The PDK used here is ASAP7 with modified .lib files: the timing, capacitance and power values were changed, while the .lef, .gds and wire RC files are unchanged. All results below are for the modified .lib, and differ from what the original PDK gives.

**config.mk**
```make
export PLATFORM = asap7
export DESIGN_NAME = sha256_w_sched_ctrl
export DESIGN_NICKNAME = d
export VERILOG_FILES = /design/src/rtl/sha256_w_sched_ctrl.sv
export SDC_FILE = /design/constraint.sdc
export NUM_CORES = 2
export LEC_CHECK = 0
export ABC_AREA = 1
export BC_NLDM_LIB_FILES = /design/modified/asap7sc7p5t_AO_RVT_FF_nldm_211120.lib /design/modified/asap7sc7p5t_INVBUF_RVT_FF_nldm_220122.lib /design/modified/asap7sc7p5t_OA_RVT_FF_nldm_211120.lib /design/modified/asap7sc7p5t_SIMPLE_RVT_FF_nldm_211120.lib /design/modified/asap7sc7p5t_SEQ_RVT_FF_nldm_220123.lib
export BUFFER_PORTS_ARGS = -buffer_cell BUFx2_ASAP7_75t_R
export CAP_MARGIN = 20
export CORE_ASPECT_RATIO = 1.5
export CORE_MARGIN = 1
export CORE_UTILIZATION = 29
export CORNER = BC
export CTS_CLUSTER_DIAMETER = 30
export DETAILED_ROUTE_END_ITERATION = 12
export PLACE_DENSITY = 0.54
export SLEW_MARGIN = 20
export SYNTH_ARGS = -nofsm -noshare
export SYNTH_HDL_FRONTEND = slang
export SYNTH_SLANG_ARGS = --single-unit
```
**constraint.sdc**
```tcl
# times in ps, capacitances in fF
create_clock -name clk_i -period 890 [get_ports clk_i]
set_input_delay 89 -clock clk_i [delete_from_list [all_inputs] [get_ports clk_i]]
set_output_delay 89 -clock clk_i [all_outputs]
set_load 1 [all_outputs]
```
**src/rtl/sha256_w_sched_ctrl.sv**
```systemverilog
// sha256_w_sched_ctrl
//   Message-schedule sequencer for SHA-256. It accepts one 512-bit block over a
//   valid/ready handshake and keeps a 16-word sliding window. It streams
//   W[0..ROUNDS-1] to the compression core, one word per handshake. Each accepted
//   word shifts the window and appends the next expanded word.
//
// Ports
//   clk_i          clock; all state changes on the rising edge
//   rst_i          synchronous, active-high reset
//   start_valid_i  block_in_i is valid
//   start_ready_o  controller idle and able to accept a block
//   block_in_i     message block, W0 = [511:480] ... W15 = [31:0]
//   abort_i        synchronous cancel of the block in flight
//   w_valid_o      w_out_o / w_idx_o / w_last_o are valid
//   w_ready_i      consumer accepts the current word
//   w_out_o        schedule word W[w_idx_o]
//   w_idx_o        round index of w_out_o
//   w_last_o       marks w_idx_o == ROUNDS-1
//   busy_o         a block is in flight
//   done_o         one-cycle pulse after the last word handshake
module sha256_w_sched_ctrl #(
    parameter int ROUNDS = 64,   // legal 16..64
    parameter int IDX_W  = 6     // 2**IDX_W >= ROUNDS
) (
    input  logic             clk_i,
    input  logic             rst_i,
    input  logic             start_valid_i,
    output logic             start_ready_o,
    input  logic [511:0]     block_in_i,
    input  logic             abort_i,
    output logic             w_valid_o,
    input  logic             w_ready_i,
    output logic [31:0]      w_out_o,
    output logic [IDX_W-1:0] w_idx_o,
    output logic             w_last_o,
    output logic             busy_o,
    output logic             done_o
);

    localparam logic [1:0]       ST_IDLE = 2'b00;
    localparam logic [1:0]       ST_RUN  = 2'b01;
    localparam logic [IDX_W-1:0] T_LAST  = IDX_W'(ROUNDS - 1);

    function automatic logic [31:0] sig0(input logic [31:0] x);
        return {x[6:0], x[31:7]} ^ {x[17:0], x[31:18]} ^ {3'b000, x[31:3]};
    endfunction

    function automatic logic [31:0] sig1(input logic [31:0] x);
        return {x[16:0], x[31:17]} ^ {x[18:0], x[31:19]} ^ {10'd0, x[31:10]};
    endfunction

    logic [1:0]             state_q, state_d;
    logic [15:0][31:0]      win_q, win_d;
    logic [IDX_W-1:0]       t_q, t_d;
    logic                   rdy_q;
    logic                   last_q;
    logic                   done_q, done_d;
    logic [31:0]            nw;

    // win_q[0] is always the word currently presented. The expansion reads the
    // same taps as W[t+16] = s1(W[t+14]) + W[t+9] + s0(W[t+1]) + W[t].
    assign nw = sig1(win_q[14]) + win_q[9] + sig0(win_q[1]) + win_q[0];

    always_comb begin
        state_d = state_q;
        win_d   = win_q;
        t_d     = t_q;
        done_d  = 1'b0;
        case (state_q)
            ST_IDLE: begin
                // abort_i is ignored here; a start handshake always wins.
                if (start_valid_i && rdy_q) begin
                    for (int i = 0; i < 16; i++) begin
                        win_d[i] = block_in_i[511-32*i -: 32];
                    end
                    t_d     = '0;
                    state_d = ST_RUN;
                end
            end
            ST_RUN: begin
                // abort beats a same-cycle handshake and leaves the window alone.
                if (abort_i) begin
                    state_d = ST_IDLE;
                end else if (w_ready_i) begin
                    if (t_q == T_LAST) begin
                        state_d = ST_IDLE;
                        done_d  = 1'b1;
                    end else begin
                        for (int i = 0; i < 15; i++) begin
                            win_d[i] = win_q[i+1];
                        end
                        win_d[15] = nw;
                        t_d       = t_q + IDX_W'(1);
                    end
                end
            end
            default: state_d = ST_IDLE;
        endcase
    end

    always_ff @(posedge clk_i) begin
        if (rst_i) begin
            state_q <= ST_IDLE;
            win_q   <= '0;
            t_q     <= '0;
            rdy_q   <= 1'b0;
            last_q  <= 1'b0;
            done_q  <= 1'b0;
        end else begin
            state_q <= state_d;
            win_q   <= win_d;
            t_q     <= t_d;
            // Registered so start_ready stays low through reset and never
            // depends on a same-cycle input.
            rdy_q   <= (state_d == ST_IDLE);
            last_q  <= (state_d == ST_RUN) && (t_d == T_LAST);
            done_q  <= done_d;
        end
    end

    assign start_ready_o = rdy_q;
    assign w_valid_o     = (state_q == ST_RUN);
    assign w_out_o       = win_q[0];
    assign w_idx_o       = t_q;
    assign w_last_o      = last_q;
    assign busy_o        = (state_q != ST_IDLE);
    assign done_o        = done_q;

endmodule

```
**asap7_excerpts/config.mk**
```make
# Excerpt of asap7/config.mk
# The design's config.mk overrides what is set with ?=.
export DONT_USE_CELLS          = *x1p*_ASAP7* *xp*_ASAP7*
export DONT_USE_CELLS          += SDF* ICG*
export IO_PLACER_H             ?= M4
export IO_PLACER_V             ?= M5
export PLACE_DENSITY ?= 0.60
export MIN_ROUTING_LAYER       ?= M2
export MIN_CLK_ROUTING_LAYER   ?= M4
export MAX_ROUTING_LAYER       ?= M7
```
**asap7_excerpts/tech.lef**
```lef
# Excerpt of asap7/lef/asap7_tech_1x_201209.lef
LAYER M1
  TYPE ROUTING ;
  DIRECTION VERTICAL ;
  PITCH 0.036 ;
  WIDTH 0.018 ;
END M1
LAYER M2
  TYPE ROUTING ;
  DIRECTION HORIZONTAL ;
  WIDTH 0.018 ;
  PITCH 0.045 0.036 ;
END M2
LAYER M3
  TYPE ROUTING ;
  DIRECTION VERTICAL ;
  PITCH 0.036 ;
  WIDTH 0.018 ;
END M3
LAYER M4
  TYPE ROUTING ;
  DIRECTION HORIZONTAL ;
  PITCH 0.048 ;
  WIDTH 0.024 ;
END M4
LAYER M5
  TYPE ROUTING ;
  DIRECTION VERTICAL ;
  PITCH 0.048 ;
  WIDTH 0.024 ;
END M5
LAYER M6
  TYPE ROUTING ;
  DIRECTION HORIZONTAL ;
  PITCH 0.064 ;
  WIDTH 0.032 ;
END M6
LAYER M7
  TYPE ROUTING ;
  DIRECTION VERTICAL ;
  PITCH 0.064 ;
  WIDTH 0.032 ;
  TYPE ROUTING ;
  DIRECTION VERTICAL ;
END M7
# Excerpt of asap7/lef/asap7sc7p5t_28_R_1x_220121a.lef
SITE asap7sc7p5t
  CLASS CORE ;
  SIZE 0.054 BY 0.270 ;
END asap7sc7p5t
```
**asap7_excerpts/setRC.tcl**
```tcl
# Excerpt of asap7/setRC.tcl
# kohm/um and fF/um, for estimates until the routed wires are extracted.
set_layer_rc -layer M2 -resistance 4.62311E-02 -capacitance 1.84542E-01
set_layer_rc -layer M3 -resistance 3.63251E-02 -capacitance 1.53955E-01
set_layer_rc -layer M4 -resistance 2.03083E-02 -capacitance 1.89434E-01
set_layer_rc -layer M5 -resistance 1.93005E-02 -capacitance 1.71593E-01
set_layer_rc -layer M6 -resistance 1.18619E-02 -capacitance 1.76146E-01
set_layer_rc -layer M7 -resistance 1.25311E-02 -capacitance 1.47030E-01
set_wire_rc -signal -resistance 3.23151E-02 -capacitance 1.73323E-01
set_wire_rc -clock -resistance 5.13971E-02 -capacitance 1.44549E-01
```
**asap7_excerpts/modified/cells.lib**
```liberty
/* modified .lib (not the original values) */
/* An excerpt, not the whole library; the values are the modified ones that the flow read. Cells:
   for some kinds of gate, the type with the most total area after synthesis. It also covers part of
   the worst setup path after synthesis. Delay tables are given for some arcs of that path, cut to
   the rows and columns near its slews and loads. The other tables are samples, cut to their first
   index points. Units and nominal conditions, the same in each file, are given once. Other cells,
   attributes and tables are omitted. */
/* /design/modified/asap7sc7p5t_AO_RVT_FF_nldm_211120.lib (modified) */
library (asap7sc7p5t_AO_RVT_FF_nldm_211120) {
  delay_model : table_lookup;
  capacitive_load_unit (1,ff);
  leakage_power_unit : "1pW";
  time_unit : "1ps";
  voltage_unit : "1V";
  nom_voltage : 0.77;
  lu_table_template (delay_template_7x7_x1) {
    variable_1 : input_net_transition;
    variable_2 : total_output_net_capacitance;
  }
  cell (AO21x1_ASAP7_75t_R) {
    area : 0.08748;
    leakage_power () {
      value : 131.224;
    }
    pin (Y) {
      direction : output;
      function : "(A1 * A2) + (B)";
    }
    pin (A1) {
      direction : input;
      capacitance : 0.570407;
    }
    pin (A2) {
      direction : input;
      capacitance : 0.583439;
    }
    pin (B) {
      direction : input;
      capacitance : 0.583706;
    }
  }
  cell (AOI21x1_ASAP7_75t_R) {
    area : 0.11664;
    pin (Y) {
      direction : output;
      function : "(!A1 * !B) + (!A2 * !B)";
      timing () {
        related_pin : "A2";
        timing_sense : negative_unate;
        timing_type : combinational;
        cell_fall (delay_template_7x7_x1) {
          index_1 ("10, 20");
          index_2 ("0.36, 0.72");
          values ( \
            "7.97845, 9.07716", \
            "9.53508, 10.8167" \
          );
        }
      }
    }
    pin (A1) {
      direction : input;
      capacitance : 1.14061;
    }
    pin (A2) {
      direction : input;
      capacitance : 1.00259;
    }
    pin (B) {
      direction : input;
      capacitance : 1.14229;
    }
  }
}
/* /design/modified/asap7sc7p5t_INVBUF_RVT_FF_nldm_220122.lib (modified) */
library (asap7sc7p5t_INVBUF_RVT_FF_nldm_211120) {
  lu_table_template (delay_template_7x7_x1) {
    variable_1 : input_net_transition;
    variable_2 : total_output_net_capacitance;
  }
  power_lut_template (power_template_7x7_x1) {
    variable_1 : input_transition_time;
    variable_2 : total_output_net_capacitance;
  }
  cell (BUFx2_ASAP7_75t_R) {
    area : 0.0729;
    leakage_power () {
      value : 107.853;
    }
    pin (Y) {
      direction : output;
      function : "A";
      timing () {
        related_pin : "A";
        timing_sense : positive_unate;
        timing_type : combinational;
        cell_rise (delay_template_7x7_x1) {
          index_1 ("10, 20");
          index_2 ("2.88, 5.76");
          values ( \
            "18.0165, 22.4483", \
            "20.9522, 25.3729" \
          );
        }
      }
      internal_power () {
        related_pin : "A";
        rise_power (power_template_7x7_x1) {
          index_1 ("5, 10, 20");
          index_2 ("1.44, 2.88");
          values ( \
            "0.184752, 0.193183", \
            "0.179222, 0.186563", \
            "0.174526, 0.179655" \
          );
        }
      }
    }
    pin (A) {
      direction : input;
      capacitance : 0.490486;
    }
  }
  cell (INVx1_ASAP7_75t_R) {
    area : 0.04374;
    leakage_power () {
      value : 51.5336;
    }
    pin (Y) {
      direction : output;
      function : "!A";
      timing () {
        related_pin : "A";
        timing_sense : negative_unate;
        timing_type : combinational;
        cell_fall (delay_template_7x7_x1) {
          index_1 ("20, 40");
          index_2 ("0.72, 1.44");
          values ( \
            "10.1947, 13.9195", \
            "12.8109, 17.8329" \
          );
        }
      }
    }
    pin (A) {
      direction : input;
      capacitance : 0.560647;
    }
  }
}
/* /design/modified/asap7sc7p5t_OA_RVT_FF_nldm_211120.lib (modified) */
library (asap7sc7p5t_OA_RVT_FF_nldm_211120) {
  lu_table_template (delay_template_7x7_x1) {
    variable_1 : input_net_transition;
    variable_2 : total_output_net_capacitance;
  }
  cell (OA211x2_ASAP7_75t_R) {
    area : 0.11664;
    leakage_power () {
      value : 208.753;
    }
    pin (Y) {
      direction : output;
      function : "(A1 * B * C) + (A2 * B * C)";
      timing () {
        related_pin : "A1";
        timing_sense : positive_unate;
        timing_type : combinational;
        cell_rise (delay_template_7x7_x1) {
          index_1 ("5, 10, 20");
          index_2 ("1.44, 2.88");
          values ( \
            "37.3629, 42.93", \
            "40.1029, 45.4853", \
            "45.3784, 50.8914" \
          );
        }
      }
    }
    pin (A1) {
      direction : input;
      capacitance : 0.438344;
    }
    pin (A2) {
      direction : input;
      capacitance : 0.462039;
    }
    pin (B) {
      direction : input;
      capacitance : 0.353984;
    }
    pin (C) {
      direction : input;
      capacitance : 0.362281;
    }
  }
}
/* /design/modified/asap7sc7p5t_SIMPLE_RVT_FF_nldm_211120.lib (modified) */
library (asap7sc7p5t_SIMPLE_RVT_FF_nldm_250407) {
  lu_table_template (delay_template_7x7) {
    variable_1 : input_net_transition;
    variable_2 : total_output_net_capacitance;
  }
  power_lut_template (power_template_7x7) {
    variable_1 : input_transition_time;
    variable_2 : total_output_net_capacitance;
  }
  cell (AND2x2_ASAP7_75t_R) {
    area : 0.08748;
    cell_leakage_power : 162.673;
    leakage_power () {
      value : 162.673;
    }
    pin (Y) {
      direction : output;
      function : "(A * B)";
      timing () {
        related_pin : "A";
        timing_sense : positive_unate;
        timing_type : combinational;
        cell_fall (delay_template_7x7) {
          index_1 ("5, 10, 20, 40, 80");
          index_2 ("1.44, 2.88, 5.76, 11.52");
          values ( \
            "28.5426, 32.897, 40.299, 53.7698", \
            "31.8253, 36.18, 43.5908, 57.0769", \
            "38.2443, 42.6011, 50.0198, 63.5325", \
            "48.4075, 52.9565, 60.5368, 74.1402", \
            "62.8022, 67.7308, 75.607, 89.4128" \
          );
        }
      }
    }
    pin (A) {
      direction : input;
      capacitance : 0.446766;
    }
    pin (B) {
      direction : input;
      capacitance : 0.455839;
    }
  }
  cell (FAx1_ASAP7_75t_R) {
    area : 0.20412;
    cell_leakage_power : 321.4;
    leakage_power () {
      value : 321.4;
    }
    pin (CON) {
      direction : output;
      function : "(!A * !B) + (!A * !CI) + (!B * !CI)";
    }
    pin (SN) {
      direction : output;
      function : "(A * B * !CI) + (A * !B * CI) + (!A * B * CI) + (!A * !B * !CI)";
      timing () {
        related_pin : "CI";
        timing_sense : non_unate;
        timing_type : combinational;
        cell_fall (delay_template_7x7) {
          index_1 ("10, 20, 40");
          index_2 ("1.44, 2.88");
          values ( \
            "75.856, 113.1", \
            "81.9981, 119.394", \
            "93.9457, 132.132" \
          );
        }
      }
    }
    pin (A) {
      direction : input;
      capacitance : 1.85938;
    }
    pin (B) {
      direction : input;
      capacitance : 2.0402;
    }
    pin (CI) {
      direction : input;
      capacitance : 1.50267;
    }
  }
  cell (NAND2x1_ASAP7_75t_R) {
    area : 0.08748;
    cell_leakage_power : 116.836;
    leakage_power () {
      value : 116.836;
    }
    pin (Y) {
      direction : output;
      function : "(!A) + (!B)";
      timing () {
        related_pin : "B";
        timing_sense : negative_unate;
        timing_type : combinational;
        cell_rise (delay_template_7x7) {
          index_1 ("10, 20, 40");
          index_2 ("0.72, 1.44, 2.88");
          values ( \
            "9.36464, 11.8997, 16.6682", \
            "12.0554, 15.408, 20.7178", \
            "15.9956, 20.388, 27.3587" \
          );
        }
      }
      internal_power () {
        related_pin : "B";
        rise_power (power_template_7x7) {
          index_1 ("5, 10");
          index_2 ("0.72, 1.44");
          values ( \
            "0.147625, 0.161402", \
            "0.134643, 0.146596" \
          );
        }
      }
    }
    pin (A) {
      direction : input;
      capacitance : 0.863184;
    }
    pin (B) {
      direction : input;
      capacitance : 0.86444;
    }
  }
  cell (NOR2x1_ASAP7_75t_R) {
    area : 0.08748;
    cell_leakage_power : 108.719;
    leakage_power () {
      value : 108.719;
    }
    pin (Y) {
      direction : output;
      function : "(!A * !B)";
      timing () {
        related_pin : "B";
        timing_sense : negative_unate;
        timing_type : combinational;
        cell_fall (delay_template_7x7) {
          index_1 ("20, 40");
          index_2 ("0.72, 1.44, 2.88");
          values ( \
            "17.1801, 22.2817, 30.4401", \
            "21.6766, 28.308, 39.0144" \
          );
        }
      }
    }
    pin (A) {
      direction : input;
      capacitance : 0.91513;
    }
    pin (B) {
      direction : input;
      capacitance : 0.92752;
    }
  }
  cell (OR2x2_ASAP7_75t_R) {
    area : 0.08748;
    cell_leakage_power : 175.15;
    leakage_power () {
      value : 175.15;
    }
    pin (Y) {
      direction : output;
      function : "(A) + (B)";
      timing () {
        related_pin : "A";
        timing_sense : positive_unate;
        timing_type : combinational;
        cell_rise (delay_template_7x7) {
          index_1 ("5, 10, 20");
          index_2 ("1.44, 2.88, 5.76");
          values ( \
            "19.283, 22.4627, 28.068", \
            "21.3899, 24.5614, 30.1771", \
            "25.361, 28.5323, 34.1331" \
          );
        }
      }
    }
    pin (A) {
      direction : input;
      capacitance : 0.447813;
    }
    pin (B) {
      direction : input;
      capacitance : 0.446193;
    }
  }
  cell (XOR2x2_ASAP7_75t_R) {
    area : 0.16038;
    cell_leakage_power : 354.87;
    leakage_power () {
      value : 354.87;
    }
    pin (Y) {
      direction : output;
      function : "(A * !B) + (!A * B)";
      timing () {
        related_pin : "B";
        timing_sense : non_unate;
        timing_type : combinational;
        cell_rise (delay_template_7x7) {
          index_1 ("20, 40, 80");
          index_2 ("1.44, 2.88");
          values ( \
            "35.4404, 38.7196", \
            "40.9764, 44.241", \
            "49.0464, 52.3154" \
          );
        }
      }
    }
    pin (A) {
      direction : input;
      capacitance : 1.08545;
    }
    pin (B) {
      direction : input;
      capacitance : 1.1791;
    }
  }
}
/* /design/modified/asap7sc7p5t_SEQ_RVT_FF_nldm_220123.lib (modified) */
library (asap7sc7p5t_SEQ_RVT_FF_nldm_220123) {
  lu_table_template (delay_template_7x7) {
    variable_1 : input_net_transition;
    variable_2 : total_output_net_capacitance;
  }
  power_lut_template (passive_power_template_7x1) {
    variable_1 : input_transition_time;
  }
  cell (DFFHQNx1_ASAP7_75t_R) {
    area : 0.2916;
    leakage_power () {
      value : 183.852;
    }
    pin (QN) {
      direction : output;
      function : "IQN";
      timing () {
        related_pin : "CLK";
        timing_sense : non_unate;
        timing_type : rising_edge;
        cell_rise (delay_template_7x7) {
          index_1 ("5, 10");
          index_2 ("0.72, 1.44, 2.88");
          values ( \
            "40.8434, 44.8743, 51.4648", \
            "42.7466, 46.7294, 53.3274" \
          );
        }
      }
    }
    pin (CLK) {
      direction : input;
      capacitance : 0.417608;
      internal_power () {
        when : "(!D * !QN)";
        fall_power (passive_power_template_7x1) {
          index_1 ("5, 10, 20");
          values ( \
            "0.671543, 0.666122, 0.661298" \
          );
        }
      }
    }
    pin (D) {
      direction : input;
      capacitance : 0.49708;
    }
    ff (IQN,IQNN) {
      clocked_on : "CLK";
      next_state : "!D";
    }
  }
}
```
The following results are with the modified .lib, not the original.
# == After elaboration in Yosys (flattened, before gate mapping) ==
# Index checks and enable logic that the tools add are counted.
# totals
register_bits,523
wordCells,63
# op_classes
n_bitwise,6
reduce_logical,8
muxes,16
addsub,4
n_eq_ne,8
# ops
operator,count
two-way mux 512 bit,4
one-hot mux 512 bit (2 select lines),1
adder 32 bit,3
bitwise XOR 32 bit,2
bitwise XOR 32 x 22 -> 32 bit,1
bitwise XOR 32 x 29 -> 32 bit,1
two-way mux 6 bit,4
"== test 6 bit, second input constant",2
one-hot mux 6 bit (2 select lines),1
two-way mux 2 bit,4
"adder 6 x 1 -> 6 bit, second input constant",1
"!= test 2 bit, second input constant",3
AND reduction 5 bit,1
"== test 2 x 1 -> 1 bit, second input constant",2
zero test 2 bit,2
one-hot mux 2 bit (2 select lines),1
nonzero test 2 bit,2
OR reduction 4 bit,1
logical AND 1 bit,2
"!= test 2 x 1 -> 1 bit, second input constant",1
NOT 1 bit,2
two-way mux 1 bit,1

# == Depth between registers and ports, before layout ==
# logic_depth
depth_word,9
depth_mapped,22

# == Worst setup path before layout ==
# OpenSTA, ideal clock, no wires.
# synth_timing
path_type,register to register
start,register win_q[478] (netlist name)
end,register win_q[508] (netlist name)
synth_period_minus_slack_ps,647.9
arrival_time_ps,633.0
path_stages_with_launch,19
path_buffers,1
setup_ps,15.0
setup_slack_ps,242.1
path_cell_list,DFFHQNx1 -> BUFx2 -> XOR2x2 -> XOR2x2 -> FAx1 -> FAx1 -> INVx1 -> NAND2x1 -> AND2x2 -> NAND2x1 -> NOR2x1 -> AND2x2 -> AND2x2 -> AOI21x1 -> INVx1 -> NAND2x1 -> NAND2x1 -> NAND2x1 -> AOI21x1
# synth_via
elab_chain_cells,9
# synth_rtl
element,line_no,source
"start, declared",53,"logic [15:0][31:0] win_q, win_d;"
"start signal, assigned",111,win_q <= win_d;
bitwise XOR 32 bit,49,"return {x[16:0], x[31:17]} ^ {x[18:0], x[31:19]} ^ {10'd0, x[31:10]};"
bitwise XOR 32 x 22 -> 32 bit (*),49,
adder 32 bit (*) (3 in series),62,assign nw = sig1(win_q[14]) + win_q[9] + sig0(win_q[1]) + win_q[0];
two-way mux 512 bit (*),85,if (t_q == T_LAST) begin
two-way mux 512 bit (*),84,end else if (w_ready_i) begin
two-way mux 512 bit (*),82,if (abort_i) begin
one-hot mux 512 bit (2 select lines) (*),69,case (state_q)
# Mark *: on every way between the ends. The rest lies on a longest branch, timed or not. The select of a mux whose other input is x is not followed.
# A chain may end at the register's enable or synchronous reset.

# == Worst setup path after layout ==
# layout_timing
start,register win_q[459] (netlist name)
end,register win_q[497] (netlist name)
# layout_via
elab_chain_cells,8
# layout_rtl
element,line_no
bitwise XOR 32 x 22 -> 32 bit,49
adder 32 bit (3 in series),62
two-way mux 512 bit,85
two-way mux 512 bit,84
two-way mux 512 bit,82
one-hot mux 512 bit (2 select lines),69
# Every way passes these cells. The select of a mux whose other input is x is not followed.

# == Cells and area after synthesis, for the excerpt's cell types ==
# synth_cell_usage
cell,count,area_um2
DFFHQNx1,522,152.215
BUFx2,745,54.310
NAND2x1,571,49.951
OA211x2,423,49.339
AO21x1,542,47.414
NOR2x1,526,46.014
XOR2x2,137,21.972
FAx1,62,12.655
INVx1,208,9.098
AOI21x1,61,7.115
AND2x2,21,1.837
OR2x2,6,0.525
types not in the excerpt (17),297,33.344
total,4121,485.791

# == Cell delays on the worst setup path before layout ==
# OpenSTA, ideal clock, no wires.
# synth_path_start
path_type,register to register
launch_clock_arrival_ps,0.0
# synth_arcs
cell,pins,edges,input_slew_ps,fanout,load_fF,arc_delay_ps
DFFHQNx1,CLK->QN,rise->rise,0.0,1,0.49,37.6
BUFx2,A->Y,rise->rise,13.4,5,5.28,22.7
XOR2x2,B->Y,rise->rise,20.2,1,1.00,34.5
XOR2x2,A->Y,rise->rise,10.1,1,1.50,31.4
FAx1,CI->SN,rise->fall,11.7,1,2.04,92.4
FAx1,B->CON,fall->rise,78.4,2,1.86,82.9
FAx1,CON->SN,rise->fall,105.5,2,1.43,49.8
INVx1,A->Y,fall->rise,81.1,2,1.84,31.7
NAND2x1,B->Y,rise->fall,39.0,1,0.44,9.2
AND2x2,A->Y,fall->fall,12.8,4,3.40,39.3
NAND2x1,B->Y,fall->rise,23.5,3,2.82,21.6
NOR2x1,B->Y,rise->fall,29.3,3,2.44,31.6
AND2x2,A->Y,fall->fall,40.4,2,1.27,48.0
AND2x2,A->Y,fall->fall,15.4,1,1.14,34.4
AOI21x1,A1->Y,fall->rise,12.9,2,1.56,14.3
INVx1,A->Y,rise->fall,22.0,1,0.86,11.2
NAND2x1,B->Y,fall->rise,13.3,1,0.86,10.8
NAND2x1,A->Y,rise->fall,15.0,1,0.86,8.9
NAND2x1,B->Y,fall->rise,12.5,1,1.00,11.1
AOI21x1,A2->Y,rise->fall,15.2,1,0.50,9.2
# synth_path_end
arrival_time_ps,633.0
required_time_ps,875.0
setup_slack_ps,242.1

The following results are with the modified .lib, not the original.
==> run summary <==
======================================================================================================
Status .................................................................................. complete, no violations
Total power consumption of the routed design ............................................      2.88 mW
IR Drop Worst-Case VDD ..................................................................      2.75 mV
Total leakage power .....................................................................       476 nW
CP Data Required Time ...................................................................       949 ps
Class of the tightest hold or removal check ............................................. primary input to register
Crit end category .......................................................................     register
CTS tree ................................................................................         done
DRT Pass-1 Iters ........................................................................            4
Post-placement cell count ...............................................................         4391
Largest stage delay, worst path .........................................................       146 ps
Remaining max-slew budget at the tightest pin ...........................................        9.72%
Mean cell area of the mapped netlist ....................................................    0.118 um2
Synthesis-to-layout area growth .........................................................        3.72%
Post-cts gate resize count ..............................................................            0
Number of diodes added for antenna fixing ...............................................            0
Post-CTS Setup Repair Bufs ..............................................................            0
Global routing usage on M4 ..............................................................        3.21%
GRT busiest layer .......................................................................           M2
Worst setup slack before clock tree synthesis ...........................................       167 ps
Clock insertion delay at the later pin of the skew report ...............................        78 ps
Final RePlAce weighted congestion .......................................................        0.608
Largest buffer count on any clock path ..................................................            3
Grt M2 use ..............................................................................        21.2%
Critical path's slowest cell ............................................................         FAx1
Number of standard cells in the final layout excluding fillers ..........................         4450
Die Footprint ...........................................................................     1850 um2
Maximum number of pins on one net before global-route repair ............................          152
H-tree lvl count ........................................................................            1
Root Driver .............................................................................      BUFx16f
Count of distinct cell types in the synthesized netlist .................................           29
Die extent in x .........................................................................      35.4 um
Final setup violation count .............................................................            0
Class of the most critical setup path ................................................... register to register
Post-place instance area ................................................................      486 um2
Total of buffers placed on input and output ports .......................................          559
DRC violations left .....................................................................            0
Vertical extent of the die ..............................................................      52.1 um
Effective utilization at floorplan ......................................................        29.1%
Power per Cell Area .....................................................................  5710 nW/um2
Mapped cell area ........................................................................      486 um2
Register bit count reported by yosys ....................................................          522
Count of nets after finishing ...........................................................         4544
Global-route wire length before repair ..................................................     20500 um
Yosys Warn Count ........................................................................            1
Total GRT Usage .........................................................................        9.37%
Placeable Area ..........................................................................     1670 um2
DR iter-0 viols .........................................................................          981
Worst clock skew ........................................................................      8.34 ps
DP HPWL .................................................................................     11600 um
Via count of the first global-routing pass ..............................................        29205
Final setup slack of the worst path .....................................................       147 ps
Post-DR vias/cell .......................................................................         7.48
Total negative setup slack ..............................................................         0 ps
Wirelength, routed ......................................................................     15000 um
Leading cell types in the layout, fill and taps excluded ................................ NAND2x1, BUFx2, AO21x1
Most frequent standard cell in the layout excluding fill and tap cells ..................      NAND2x1
Final critical path time including I/O delays and setup .................................       743 ps
Proportion of synthesized chip area in sequential cells .................................        31.3%
Wirelength per Cell .....................................................................      3.36 um
M3 usage in global routing ..............................................................        18.8%
Post-CTS Hold Buffers ...................................................................            0
Rows ....................................................................................          185
RSZ-0062 raised after global routing ....................................................           no
Remaining number of nets flagged by the antenna check after routing .....................            0
Cells after synthesis ...................................................................         4121
Cell area after layout ..................................................................      504 um2
Number of inserted filler cells in the final layout .....................................         7920
Final slew viol count ...................................................................            0
Total I/O pin count .....................................................................          560
Clock transition at the register clock pins on the worst setup and hold paths after CTS .        16 ps
Final hold violations ...................................................................            0
Worst setup SP type .....................................................................     register
Number of sinks on the clock net ........................................................          522
Number of buffers inserted during clock tree synthesis ..................................           30
Routed via count ........................................................................        33301
Maximum fanout encountered on the critical timing path ..................................            5
Peak Freq ...............................................................................     1.35 GHz
Synthesized net count ...................................................................         4700
Max-cap violations ......................................................................            0
Fraction of final layout cells with drive strength greater than 1 .......................        35.3%
Remaining global-route overflow .........................................................            0
Transition at the pin with the smallest max-transition slack ............................       289 ps
Cell type with the highest occurrence count on the critical path ........................      NAND2x1
Ordered cell list for the critical path ................................................. XOR2x2 -> XOR2x2 -> FAx1 -> INVx1 -> FAx1 -> NAND2x1 -> INVx1 -> FAx1 -> OAI21x1 -> NAND3x1 -> NAND2x1 -> NAND2x1 -> NAND2x1 -> XOR2x2 -> OAI21x1 -> AOI21x1
Period Utilization, post-route ..........................................................        83.5%
Arrival time at the worst endpoint ......................................................       803 ps
======================================================================================================
## report_power, final
group          internal, mW  total [mW]  switching [mW]
combinational         0.449        1.14           0.689
clock                 0.413       0.720           0.306
sequential            0.931        1.02          0.0895
## worst max-delay path, delay by kind of cell, from the launching register on
family                     cells  cell delay (ps)
buffers and inverters          2               49
xor gates and xnor gates       3              108
and+or+nand+nor                5              121
adders and majority gates      3              298
AOI/OAI and AO/OA              3               79
DFF                            1               67
## routing by layer
| layer | vias to the layer above | wire [um] |
|---|---|---|
| M1 | 12676 | - |
| M2 | 18599 | 5900 |
| M3 | 1729 | 7110 |
| M4 | 295 | 1370 |
| M5 | 2 | 590 |
| M6 | 0 | 0 |
| M7 | - | 0 |
## flip-flops by register name (all words and copies together), names as in the netlist
register	flops
done_o	1
win_q	480
state_q	1
start_ready_o	1
w_last_o	1
w_out_o	32
w_idx_o	6
## kinds of logic after synthesis
group | count (synthesis) | synth area share, %
AND/OR/NAND/NOR | 1164 | 21.4
XOR/XNOR | 144 | 4.75
buffers and inverters | 999 | 13.9
AO/OA/AOI/OAI | 1218 | 25.7
flip-flops | 522 | 31.3
adder cells (fa/ha/maj) | 74 | 2.93
## through the flow
step / hold WS (ps) / utilization, %
3_3_place_gp: 55.6 / 29.2
3_5_place_dp: 54.9 / 29.2
2_1_floorplan: 52.4 / -
6_report: 36.9 / 30.2
4_1_cts: 27.0 / 30.1
5_1_grt: 34.7 / 30.2
## cells in the mapped netlist
cell      instances  area, um2
BUFx2           745       54.3
NAND2x1         571       50.0
AO21x1          542       47.4
NOR2x1          526       46.0
DFFHQNx1        522        152
OA211x2         423       49.3
INVx1           208       9.10
OA21x2          140       14.3
XOR2x2          137       22.0
FAx1             62       12.7
AOI21x1          61       7.12
BUFx3            43       3.76
OAI21x1          38       4.43
NAND3x1          26       4.17
AND2x2           21       1.84
MAJx2            12       1.57
AOI221x1          7       1.43
XNOR2x2           7       1.12
OR2x2             6      0.525
AND3x1            5      0.437
AO32x1            4      0.467
OR4x1             3      0.306
AO221x1           2      0.292
INVx2             2      0.117
NAND2x2           2      0.292
OR3x1             2      0.175
OR5x1             2      0.233
AO22x1            1      0.131
BUFx4f            1      0.117
## cell type report
class,count,area (um2),share of cell area [%]
Inverter,210,9.27,1.84
Timing Repair Buffer,601,46.5,9.22
Sequential cell,522,152,30.2
Clock inverter,11,1.41,0.281
Multi-Input combinational cell,2600,266,52.8
Clock buffer,43,14.8,2.93
Tap cell,463,13.5,2.68
## final timing paths
kind | from | endpoint | slack [ps] | depth (start not counted)
worst max-delay path | win_q[459] | win_q[497] | 147 | 16
worst min-delay path | block_in_i[11] | win_q[491] | 37 | 3
worst max register to register | win_q[459] | win_q[497] | 147 | 16
worst min register to register | win_q[491] | win_q[491] | 56 | 1
Note: power is estimated with default switching activity, not from simulation.
